`config.mk`:
```
export PLATFORM = asap7
export DESIGN_NAME = shift_arbiter_flat
export DESIGN_NICKNAME = d
export VERILOG_FILES = /design/src/rtl/shift_arbiter_if.sv /design/src/rtl/shift_arbiter.sv /design/src/flat_wrapper.sv
export SDC_FILE = /design/constraint.sdc
export NUM_CORES = 1
export LEC_CHECK = 0
export ABC_CLOCK_PERIOD_IN_PS = 430
export BUFFER_PORTS_ARGS = -buffer_cell BUFx4_ASAP7_75t_R
export CAP_MARGIN = 15
export CELL_PAD_IN_SITES_DETAIL_PLACEMENT = 1
export CELL_PAD_IN_SITES_GLOBAL_PLACEMENT = 2
export CORE_MARGIN = 1
export CORE_UTILIZATION = 29
export CORNER = TC
export CTS_BUF_LIST = BUFx16f_ASAP7_75t_R
export DETAILED_ROUTE_END_ITERATION = 7
export GPL_TIMING_DRIVEN = 0
export PLACE_DENSITY_LB_ADDON = 0.1
export SLEW_MARGIN = 15
export SYNTH_ARGS = -nofsm -noshare
export SYNTH_HDL_FRONTEND = slang
export SYNTH_SLANG_ARGS = --single-unit
```
`constraint.sdc`:
```
# times in ps, capacitances in fF
create_clock -name clk -period 430 [get_ports clk]
set_input_delay 43 -clock clk [delete_from_list [all_inputs] [get_ports clk]]
set_output_delay 43 -clock clk [all_outputs]
set_load 1 [all_outputs]
```
`src/rtl/shift_arbiter_if.sv`:
```
// shift_arbiter_if: bundle of the two requester handshakes, the two response
// handshakes, the external barrel-shifter hookup and the busy flag.
//   master : requester / shifter side (drives requests, rsp_ready, sh_result, sh_cf)
//   slave  : arbiter side (drives req_ready, responses, sh_* controls, busy)
interface shift_arbiter_if;
   logic        req_valid0, req_valid1;
   logic        req_ready0, req_ready1;
   logic [31:0] req_src0, req_src1;
   logic [31:0] req_dst0, req_dst1;
   logic [1:0]  req_op0, req_op1;
   logic        rsp_valid0, rsp_valid1;
   logic        rsp_ready0, rsp_ready1;
   logic [31:0] rsp_result0, rsp_result1;
   logic        rsp_cf0, rsp_cf1;
   logic [31:0] sh_src, sh_dst;
   logic        sh_left, sh_right, sh_math;
   logic [31:0] sh_result;
   logic        sh_cf;
   logic        busy;

   modport master (
      output req_valid0, req_valid1, req_src0, req_src1, req_dst0, req_dst1,
             req_op0, req_op1, rsp_ready0, rsp_ready1, sh_result, sh_cf,
      input  req_ready0, req_ready1, rsp_valid0, rsp_valid1, rsp_result0,
             rsp_result1, rsp_cf0, rsp_cf1, sh_src, sh_dst, sh_left, sh_right,
             sh_math, busy
   );

   modport slave (
      input  req_valid0, req_valid1, req_src0, req_src1, req_dst0, req_dst1,
             req_op0, req_op1, rsp_ready0, rsp_ready1, sh_result, sh_cf,
      output req_ready0, req_ready1, rsp_valid0, rsp_valid1, rsp_result0,
             rsp_result1, rsp_cf0, rsp_cf1, sh_src, sh_dst, sh_left, sh_right,
             sh_math, busy
   );
endinterface

```
`src/rtl/shift_arbiter.sv`:
```
// shift_arbiter: two-port front end for the EX-stage barrel shifter.
// Accepts one request at a time (round-robin or fixed priority), drives the
// shifter for one EXEC cycle, registers result/carry and holds the response
// on the owner port until it is taken.
//   clk, rst : clock, asynchronous active-high reset
//   bus      : shift_arbiter_if.slave (requests, responses, sh_* hookup, busy)
//   FIXED_PRIO : 0 = round-robin on simultaneous requests, 1 = port 0 wins
module shift_arbiter #(
   parameter bit FIXED_PRIO = 1'b0
) (
   input logic            clk,
   input logic            rst,
   shift_arbiter_if.slave bus
);

   typedef enum logic [1:0] {IDLE, EXEC, RESP} state_t;

   state_t      state;
   logic        rr_ptr;
   logic        owner;
   logic [1:0]  op_q;
   logic [31:0] sh_src_q, sh_dst_q;
   logic        left_q, right_q, math_q;
   logic        rsp_valid0_q, rsp_valid1_q;
   logic [31:0] res0_q, res1_q;
   logic        cf0_q, cf1_q;

   logic        grant0, grant1;
   logic [1:0]  sel_op;
   logic [31:0] cap_result;
   logic        cap_cf;
   logic        rsp_taken;

   // Grant depends only on req_valid*, state and pointer.
   always_comb begin
      grant0 = 1'b0;
      grant1 = 1'b0;
      if (state == IDLE) begin
         if (bus.req_valid0 && bus.req_valid1) begin
            if (FIXED_PRIO || !rr_ptr) grant0 = 1'b1;
            else                       grant1 = 1'b1;
         end else begin
            grant0 = bus.req_valid0;
            grant1 = bus.req_valid1;
         end
      end
   end

   always_comb begin
      sel_op     = grant1 ? bus.req_op1 : bus.req_op0;
      // Pass-through bypasses the shifter entirely.
      cap_result = (op_q == 2'b11) ? sh_dst_q : bus.sh_result;
      cap_cf     = (op_q == 2'b11) ? 1'b0     : bus.sh_cf;
      rsp_taken  = owner ? bus.rsp_ready1 : bus.rsp_ready0;
   end

   always_ff @(posedge clk or posedge rst) begin
      if (rst) begin
         state        <= IDLE;
         rr_ptr       <= 1'b0;
         owner        <= 1'b0;
         op_q         <= '0;
         sh_src_q     <= '0;
         sh_dst_q     <= '0;
         left_q       <= 1'b0;
         right_q      <= 1'b0;
         math_q       <= 1'b0;
         rsp_valid0_q <= 1'b0;
         rsp_valid1_q <= 1'b0;
         res0_q       <= '0;
         res1_q       <= '0;
         cf0_q        <= 1'b0;
         cf1_q        <= 1'b0;
      end else begin
         case (state)
            IDLE: begin
               if (grant0 || grant1) begin
                  owner    <= grant1;
                  rr_ptr   <= ~grant1;
                  op_q     <= sel_op;
                  sh_src_q <= grant1 ? bus.req_src1 : bus.req_src0;
                  sh_dst_q <= grant1 ? bus.req_dst1 : bus.req_dst0;
                  // Controls are registered so they are high exactly during EXEC.
                  left_q   <= (sel_op == 2'b00);
                  right_q  <= (sel_op == 2'b01);
                  math_q   <= (sel_op == 2'b10);
                  state    <= EXEC;
               end
            end
            EXEC: begin
               left_q  <= 1'b0;
               right_q <= 1'b0;
               math_q  <= 1'b0;
               if (owner) begin
                  res1_q       <= cap_result;
                  cf1_q        <= cap_cf;
                  rsp_valid1_q <= 1'b1;
               end else begin
                  res0_q       <= cap_result;
                  cf0_q        <= cap_cf;
                  rsp_valid0_q <= 1'b1;
               end
               state <= RESP;
            end
            RESP: begin
               if (rsp_taken) begin
                  rsp_valid0_q <= 1'b0;
                  rsp_valid1_q <= 1'b0;
                  state        <= IDLE;
               end
            end
            default: state <= IDLE;
         endcase
      end
   end

   assign bus.req_ready0  = grant0;
   assign bus.req_ready1  = grant1;
   assign bus.rsp_valid0  = rsp_valid0_q;
   assign bus.rsp_valid1  = rsp_valid1_q;
   assign bus.rsp_result0 = res0_q;
   assign bus.rsp_result1 = res1_q;
   assign bus.rsp_cf0     = cf0_q;
   assign bus.rsp_cf1     = cf1_q;
   assign bus.sh_src      = sh_src_q;
   assign bus.sh_dst      = sh_dst_q;
   assign bus.sh_left     = left_q;
   assign bus.sh_right    = right_q;
   assign bus.sh_math     = math_q;
   assign bus.busy        = (state != IDLE);

endmodule

```
`src/flat_wrapper.sv`:
```
// flat-port wrapper written by rule: the top's interface ports become plain ports
module shift_arbiter_flat 
#(
   parameter bit FIXED_PRIO = 1'b0
)
  (clk, rst, bus_req_valid0, bus_req_valid1, bus_req_src0, bus_req_src1, bus_req_dst0, bus_req_dst1, bus_req_op0, bus_req_op1, bus_rsp_ready0, bus_rsp_ready1, bus_sh_result, bus_sh_cf, bus_req_ready0, bus_req_ready1, bus_rsp_valid0, bus_rsp_valid1, bus_rsp_result0, bus_rsp_result1, bus_rsp_cf0, bus_rsp_cf1, bus_sh_src, bus_sh_dst, bus_sh_left, bus_sh_right, bus_sh_math, bus_busy);
  shift_arbiter_if bus_i ();
  input logic clk;
  input logic rst;
  input wire logic [$bits(bus_i.req_valid0)-1:0] bus_req_valid0;
  input wire logic [$bits(bus_i.req_valid1)-1:0] bus_req_valid1;
  input wire logic [$bits(bus_i.req_src0)-1:0] bus_req_src0;
  input wire logic [$bits(bus_i.req_src1)-1:0] bus_req_src1;
  input wire logic [$bits(bus_i.req_dst0)-1:0] bus_req_dst0;
  input wire logic [$bits(bus_i.req_dst1)-1:0] bus_req_dst1;
  input wire logic [$bits(bus_i.req_op0)-1:0] bus_req_op0;
  input wire logic [$bits(bus_i.req_op1)-1:0] bus_req_op1;
  input wire logic [$bits(bus_i.rsp_ready0)-1:0] bus_rsp_ready0;
  input wire logic [$bits(bus_i.rsp_ready1)-1:0] bus_rsp_ready1;
  input wire logic [$bits(bus_i.sh_result)-1:0] bus_sh_result;
  input wire logic [$bits(bus_i.sh_cf)-1:0] bus_sh_cf;
  output wire logic [$bits(bus_i.req_ready0)-1:0] bus_req_ready0;
  output wire logic [$bits(bus_i.req_ready1)-1:0] bus_req_ready1;
  output wire logic [$bits(bus_i.rsp_valid0)-1:0] bus_rsp_valid0;
  output wire logic [$bits(bus_i.rsp_valid1)-1:0] bus_rsp_valid1;
  output wire logic [$bits(bus_i.rsp_result0)-1:0] bus_rsp_result0;
  output wire logic [$bits(bus_i.rsp_result1)-1:0] bus_rsp_result1;
  output wire logic [$bits(bus_i.rsp_cf0)-1:0] bus_rsp_cf0;
  output wire logic [$bits(bus_i.rsp_cf1)-1:0] bus_rsp_cf1;
  output wire logic [$bits(bus_i.sh_src)-1:0] bus_sh_src;
  output wire logic [$bits(bus_i.sh_dst)-1:0] bus_sh_dst;
  output wire logic [$bits(bus_i.sh_left)-1:0] bus_sh_left;
  output wire logic [$bits(bus_i.sh_right)-1:0] bus_sh_right;
  output wire logic [$bits(bus_i.sh_math)-1:0] bus_sh_math;
  output wire logic [$bits(bus_i.busy)-1:0] bus_busy;
  assign bus_i.req_valid0 = bus_req_valid0;
  assign bus_i.req_valid1 = bus_req_valid1;
  assign bus_i.req_src0 = bus_req_src0;
  assign bus_i.req_src1 = bus_req_src1;
  assign bus_i.req_dst0 = bus_req_dst0;
  assign bus_i.req_dst1 = bus_req_dst1;
  assign bus_i.req_op0 = bus_req_op0;
  assign bus_i.req_op1 = bus_req_op1;
  assign bus_i.rsp_ready0 = bus_rsp_ready0;
  assign bus_i.rsp_ready1 = bus_rsp_ready1;
  assign bus_i.sh_result = bus_sh_result;
  assign bus_i.sh_cf = bus_sh_cf;
  assign bus_req_ready0 = bus_i.req_ready0;
  assign bus_req_ready1 = bus_i.req_ready1;
  assign bus_rsp_valid0 = bus_i.rsp_valid0;
  assign bus_rsp_valid1 = bus_i.rsp_valid1;
  assign bus_rsp_result0 = bus_i.rsp_result0;
  assign bus_rsp_result1 = bus_i.rsp_result1;
  assign bus_rsp_cf0 = bus_i.rsp_cf0;
  assign bus_rsp_cf1 = bus_i.rsp_cf1;
  assign bus_sh_src = bus_i.sh_src;
  assign bus_sh_dst = bus_i.sh_dst;
  assign bus_sh_left = bus_i.sh_left;
  assign bus_sh_right = bus_i.sh_right;
  assign bus_sh_math = bus_i.sh_math;
  assign bus_busy = bus_i.busy;
  shift_arbiter #(.FIXED_PRIO(FIXED_PRIO)) u_core (.clk(clk), .rst(rst), .bus(bus_i));
endmodule
```
==> summary.txt, run 1 <==
Logic synthesis
  – Count leader, synth: INVx1
  – Async S/R FF share, synth: 100%
  – Synth Flop Type: DFFASRHQNx1
  – Synth warnings: 1
  – Cell area after synthesis: 108 um^2
  – Post-synthesis sequential area ratio: 49.7%
  – Compound-cell area share of the yosys netlist: 30.1%
  – Ranking of synthesized cells by area: DFFASRHQNx1 (50%), OA22x2 (8.5%), OA211x2 (7.3%), AOI21x1 (7.2%), AO21x1 (5.9%)
  – Post-synth top area share: 49.7%
  – Simple logic cell fraction of the synthesized area: 9.97%
  – Largest family of logic cells by synthesized area: compound AO/OA/AOI/OAI gates
  – Yosys cell types: 27
  – Syn Inst Count: 743
  – Synth Register Bits: 141
  – Xor/xnor cell area share of the yosys netlist: 0%
  – Synth top cells by count: INVx1 (144), DFFASRHQNx1 (141), AO21x1 (73)
  – Adder-cell share of the synthesized area: 0%
  – Biggest area consumer among synthesized cells: DFFASRHQNx1
  – Avg Cell Area, Syn: 0.145 um^2

Drt
  – M4 WL: 388 um
  – Via density: 6.38
  – Wire length per cell: 2.52 um
  – M2 WL: 1330 um
  – Vias: 8,734
  – DR iter-0 viols: 171
  – Remaining DRCs: 0
  – Antenna-violating nets left: 0
  – M3 Routed Length: 1550 um
  – Routed WL: 3450 um
  – Pre-antenna DRT Iters: 4

Die
  – # IOs: 309
  – Core Region: 369 um^2
  – Initial Utilization: 29.2%
  – Die X: 21.3 um
  – Rows: 71
  – Chip height: 21.3 um
  – Die area: 452 um^2

Placement
  – HPWL after detailed placement: 2680 um
  – Port buffer count: 308
  – GPL Wtd Cong: 0.566
  – Place WS: 129 ps

Clock network
  – CTS root buffer: BUFx16f
  – Clk sinks: 141
  – CTS tree: built
  – Worst-Skew Late Latency: 64 ps
  – Worst-path clk slew: 13 ps
  – H-Tree Depth: 4
  – Max Buffers Root-to-Sink: 2
  – PostCTS Resize Cnt: 0
  – CTS Buf Count: 17

Min path
  – HP Class: input port to flop
  – Hold path cells: 2
  – Hold_sp: bus_req_src0[8]
  – Hold EP: u_core.bus.sh_src[8]$_DFFE_PP0P_

Critical path
  – Register-to-Register Setup Slack: 132 ps
  – Worst setup SP type: flop
  – Critical R2R Capture: u_core.bus.sh_dst[8]$_DFFE_PP0P_
  – Max FO, Critical Path: 10
  – Reg2Reg Depth: 8
  – R2R Path Start: u_core.state[0]$_DFFE_PP0P_
  – CP Data Required Time: 387 ps
  – Element type at the critical path end: output pin
  – Worst Setup Path Type: flop to output pin
  – CP Data Arrival Time: 324 ps

STA
  – Finish-stage setup viols: 0
  – Slew HR: 71.6%
  – RSZ-0062 raised after global routing: false
  – Fin crit share: 85.3%
  – Slew Limit Fails: 0
  – Worst clock skew: 8.30 ps
  – Worst-Margin Slew: 90.9 ps
  – Minimum clock period: 367 ps
  – Hold Vio Cnt, Final: 0
  – Max Fclk: 2730 MHz
  – Final WS setup: 63.3 ps

Run
  – Max-cap viol count: 0

Finish
  – Ant. Diodes: 0
  – Final #Nets: 1,385
  – Layout area overhead: 45.8%
  – Share of cells above drive strength 1: 49.3%

Global routing
  – GRT overflow: 0
  – GRT Overall Usage: 9.28%
  – Vias in the first global route: 8,848
  – Largest net degree at the start of global routing: 46
  – First-pass GRT wire length: 5100 um

Power and ir drop
  – Pwr/cell area: 17,000 nW/um^2
  – Maximum vdd drop: 5.04 mV
  – P_leak: 0.124 uW
  – Tot Pwr: 2670 uW

Run status
  – Run status: finished clean
[how the worst max path moves through the flow]
stage,start,endpoint,slack (ps),cells past startpoint
finish,u_core.state[0]$_DFFE_PP0P_,bus_req_ready1,63,8
global route,u_core.state[0]$_DFFE_PP0P_,bus_req_ready1,48,8
CTS,u_core.state[0]$_DFFE_PP0P_,bus_req_ready1,52,8
detailed placement,u_core.state[0]$_DFFE_PP0P_,bus_req_ready1,129,8
global placement,rst,u_core.bus.rsp_result1[20]$_DFFE_PP0P_,-165,2
floorplan,rst,u_core.bus.rsp_cf0$_DFFE_PP0P_,6,1
[state kept, by name (all words and copies together) (netlist names)]
register and flops:
u_core.bus.rsp_valid1 1, u_core.bus.sh_math 1, u_core.owner 1, u_core.bus.rsp_result1 32, u_core.bus.rsp_cf1 1, u_core.bus.sh_right 1
u_core.bus.rsp_valid0 1, u_core.bus.sh_src 32, u_core.bus.sh_left 1, u_core.bus.rsp_cf0 1, u_core.bus.sh_dst 32, u_core.rr_ptr 1
u_core.state 2, u_core.bus.rsp_result0 32, u_core.op_q 2
[through the flow]
step	utilization, %	instance area, um^2	hold WS (ps)	std cells	setup TNS (ps)
global placement	40.5	149	57.4	1333	-21955
finish	42.6	157	9.05	1368	0
global route	42.6	157	5.44	1368	0
floorplan	-	114	53.8	883	0
CTS	42.6	157	0.777	1368	0
detailed placement	40.9	151	58.0	1336	0
[cell type report]
| class | instances | area, um^2 |
|---|---|---|
| buffer | 54 | 4.55 |
| clock buffer | 17 | 5.45 |
| clock inverter | 14 | 0.816 |
| fill | 2340 | 212 |
| inverter | 146 | 6.50 |
| multi-input combinational | 401 | 43.1 |
| sequential | 141 | 53.5 |
| tap | 142 | 4.14 |
| tie | 141 | 6.17 |
| timing repair buffer | 312 | 32.7 |
[worst max-delay path, cell delays in order (launching register included)]
cell	delay, ps
DFFASRHQNx1	57
BUFx6f	23
AND2x4	26
INVx4	9
OR3x2	43
INVx3	21
BUFx6f	28
BUFx12f	22
BUFx4	25
[cell usage in the layout, fill, tap and decap left out]
cell type and count:
OAI21x1 3, OR2x2 4, BUFx4 308, OR5x1 1, INVx4 4, OA22x2 63, AO222x2 1, AO21x1 73
DFFASRHQNx1 141, AND4x1 3, OR3x2 1, AND2x4 1, BUFx3 9, NAND2x1 36, INVx1 147, NOR2x1 1
AND2x2 66, OA21x2 5, BUFx16f 18, OR3x1 3, INVx3 1, AOI21x1 66, OAI22x1 2, BUFx24 2
INVx2 8, BUFx6f 4, AND3x1 5, OA211x2 67, TIEHIx1 141, BUFx2 41, BUFx12f 1
[logic make-up after synthesis]
| group | count (synthesis) |
|---|---|
| AO/OA/AOI/OAI | 280 |
| buffers and inverters | 200 |
| flip-flops | 141 |
| AND/OR/NAND/NOR | 121 |
| other | 1 |
[power breakdown]
group / internal [uW] / leakage (uW) / switching [uW]
Combinational: 788 / 0.0889 / 604
Sequential: 699 / 0.0261 / 128
Clock: 277 / 0.00941 / 176
[timing repair]
item / CTS / global route
hold buffers: 1 / 0
setup buffers: 0 / 0
hold endpoints to repair: 25 / 0
[routing by layer]
metal	track usage, %	vias up
M7	0	-
M1	-	3272
M5	3.36	4
M4	5.65	181
M2	19.4	4762
M6	0	0
M3	17.4	515
(Power assumes the default switching activity.)
==> run 2, diff against run 1 <==
--- a/config.mk
+++ b/config.mk
@@ -5,13 +5,13 @@
 export SDC_FILE = /design/constraint.sdc
 export NUM_CORES = 1
 export LEC_CHECK = 0
-export ABC_CLOCK_PERIOD_IN_PS = 430
+export ABC_CLOCK_PERIOD_IN_PS = 470
 export BUFFER_PORTS_ARGS = -buffer_cell BUFx4_ASAP7_75t_R
 export CAP_MARGIN = 15
 export CELL_PAD_IN_SITES_DETAIL_PLACEMENT = 1
 export CELL_PAD_IN_SITES_GLOBAL_PLACEMENT = 2
 export CORE_MARGIN = 1
-export CORE_UTILIZATION = 29
+export CORE_UTILIZATION = 35
 export CORNER = TC
 export CTS_BUF_LIST = BUFx16f_ASAP7_75t_R
 export DETAILED_ROUTE_END_ITERATION = 7
==> constraint.sdc (replaced) <==
# times in ps, capacitances in fF
create_clock -name clk -period 470 [get_ports clk]
set_input_delay 47 -clock clk [delete_from_list [all_inputs] [get_ports clk]]
set_output_delay 47 -clock clk [all_outputs]
set_load 1 [all_outputs]
==> summary.txt, run 2 (same netlist as run 1, synthesis figures left out) <==
Critical path
  – CP Data Required Time: 423 ps (was 387 ps)
  – Element type at the critical path end: output pin (unchanged)
  – Worst Path Buf+Inv: 6 (unchanged)
  – Crit-path cells: BUFx6f > AND2x4 > INVx4 > OR3x2 > INVx3 > BUFx6f > BUFx12f > BUFx4 (unchanged)
  – Crit-path slowest cell: DFFASRHQNx1 (unchanged)
  – Slowest stage delay, CP: 57 ps (about the same)
  – Critical Path Most Common Cell: BUFx6f (unchanged)
  – Worst setup SP type: flop (unchanged)
  – Max FO, Critical Path: 10 (unchanged)
  – Worst Setup Path Type: flop to output pin (unchanged)
  – Crit path max-delay family: buffers and inverters (unchanged)
  – CP Data Arrival Time: 327 ps (was 324 ps)

Die
  – Core Region: 302 um^2 (was 369 um^2)
  – Chip height: 19.5 um (was 21.3 um)
  – Initial Utilization: 35.6% (was 29.2%)
  – Rows: 64 (was 71)
  – Die area: 382 um^2 (was 452 um^2)
  – # IOs: 309 (unchanged)
  – Die X: 19.5 um (was 21.3 um)

Drt
  – Via density: 6.46 (was 6.38)
  – Wire length per cell: 2.37 um (was 2.52 um)
  – DR iter-0 viols: 162 (was 171)
  – Vias: 8,715 (was 8,734)
  – Routed WL: 3200 um (was 3450 um)
  – Antenna-violating nets left: 0 (unchanged)
  – Remaining DRCs: 0 (unchanged)
  – Pre-antenna DRT Iters: 4 (unchanged)

STA
  – Fin crit share: 79.5%
  – Slew HR: 75.4% (was 71.6%)
  – RSZ-0062 raised after global routing: false (unchanged)
  – Sum Neg Setup Slack: 0 ps (unchanged)
  – Final WS setup: 96.3 ps (was 63.3 ps)
  – Max Fclk: 2680 MHz
  – Worst clock skew: 6.44 ps (was 8.30 ps)
  – Worst-Margin Slew: 78.8 ps (was 90.9 ps)
  – Hold Vio Cnt, Final: 0 (unchanged)
  – Finish-stage setup viols: 0 (unchanged)
  – Minimum clock period: 374 ps
  – Slew Limit Fails: 0 (unchanged)

Finish
  – Post-route insts no fill: 1,350 (was 1,368)
  – Ant. Diodes: 0 (unchanged)
  – Cell area after layout: 156 um^2 (was 157 um^2)
  – Commonest non-fill, non-tap cell in the layout: BUFx4 (unchanged)
  – FILL cells: 2,075 (was 2,340)
  – Layout area overhead: 45.1% (was 45.8%)
  – Post-layout util: 51.7% (was 42.6%)
  – Final #Nets: 1,384 (was 1,385)
  – Commonest non-fill, non-tap cells in the layout: BUFx4 (308), INVx1 (149), DFFASRHQNx1 (141), TIEHIx1 (141), AO21x1 (73) (was BUFx4 (308), INVx1 (147), DFFASRHQNx1 (141), TIEHIx1 (141), AO21x1 (73))
  – Share of cells above drive strength 1: 48.9% (was 49.3%)

Min path
  – HP Class: input port to asynchronous set/reset pin (was input port to flop)

Clock network
  – CTS root buffer: BUFx16f (unchanged)
  – Max Buffers Root-to-Sink: 2 (unchanged)
  – Worst-path clk slew: 12 ps (was 13 ps)
  – CTS Buf Count: 17 (unchanged)
  – Clk sinks: 141 (unchanged)
  – CTS Hold Buffers Added: 0 (was 1)
  – Post-CTS Setup Inserts: 0 (unchanged)
  – Worst-Skew Late Latency: 63 ps (was 64 ps)
  – CTS tree: built (unchanged)
  – PostCTS Resize Cnt: 0 (unchanged)
  – H-Tree Depth: 4 (unchanged)

Run status
  – Run status: finished clean (unchanged)

Power and ir drop
  – P_leak: 0.124 uW (about the same)
  – Pwr/cell area: 15,500 nW/um^2 (was 17,000 nW/um^2)
  – Maximum vdd drop: 5.04 mV (about the same)

Global routing
  – Largest net degree at the start of global routing: 50 (was 46)
  – GRT overflow: 0 (unchanged)
  – GRT Overall Usage: 10.3% (was 9.28%)
  – Vias in the first global route: 8,598 (was 8,848)
  – First-pass GRT wire length: 4860 um (was 5100 um)

Placement
  – Area after DPL: 150 um^2 (was 151 um^2)
  – GPL Wtd Cong: 0.545 (was 0.566)
  – Port buffer count: 308 (unchanged)
  – DP Cell Count: 1,322 (was 1,336)
  – HPWL after detailed placement: 2520 um (was 2680 um)
  – Place WS: 165 ps (was 129 ps)

Run
  – Max-cap viol count: 0 (unchanged)
-- run 2: layout make-up --
cell class	count	area [um^2]	area share, %
Tie cell	141	6.17	3.95
Inverter	146	6.50	4.16
Timing Repair Buffer	311	32.6	20.9
Clock inverter	11	0.554	0.355
Multi-Input combinational cell	401	43.1	27.6
Clock buffer	17	5.45	3.49
Sequential cell	141	53.5	34.2
Buffer	54	4.55	2.91
Tap cell	128	3.73	2.39
-- run 2: path summary, 6_finish.rpt --
kind	start	endpoint	slack (ps)	cells after the start
max in group asynchronous	rst	u_core.bus.rsp_result0[12]$_DFFE_PP0P_	362	4
worst min register to register	u_core.bus.rsp_result0[31]$_DFFE_PP0P_	u_core.bus.rsp_result0[31]$_DFFE_PP0P_	57	1
worst max-delay path	u_core.state[0]$_DFFE_PP0P_	bus_req_ready1	96	8
worst max register to register	u_core.state[0]$_DFFE_PP0P_	u_core.bus.sh_src[31]$_DFFE_PP0P_	169	9
worst min-delay path	rst	u_core.bus.sh_src[15]$_DFFE_PP0P_	3	2
min in group clk	bus_req_dst0[21]	u_core.bus.sh_dst[21]$_DFFE_PP0P_	15	2
-- run 2: where the power goes --
part / internal [uW] / total [uW] / leakage, uW / switching, uW
combinational: 721 / 1270 / 0.0888 / 547
sequential: 639 / 756 / 0.0261 / 117
clock: 250 / 401 / 0.00911 / 151
-- run 2: metal layers --
metal	share of wire (%)	GRT usage, %	wire [um]
M2	36	21.0	1160
M3	46	19.8	1470
M4	11	5.40	337
M5	7.3	4.97	235
M6	0	0	0
M7	0	0	0
-- run 2: per-stage QoR --
stage / total power (uW) / hold slack [ps]
6_report: 2430 / 3.45
5_1_grt: 2520 / 2.49
4_1_cts: 2450 / 1.57
3_5_place_dp: 2050 / 58.0
3_3_place_gp: 2040 / 57.2
2_1_floorplan: 1570 / 56.0
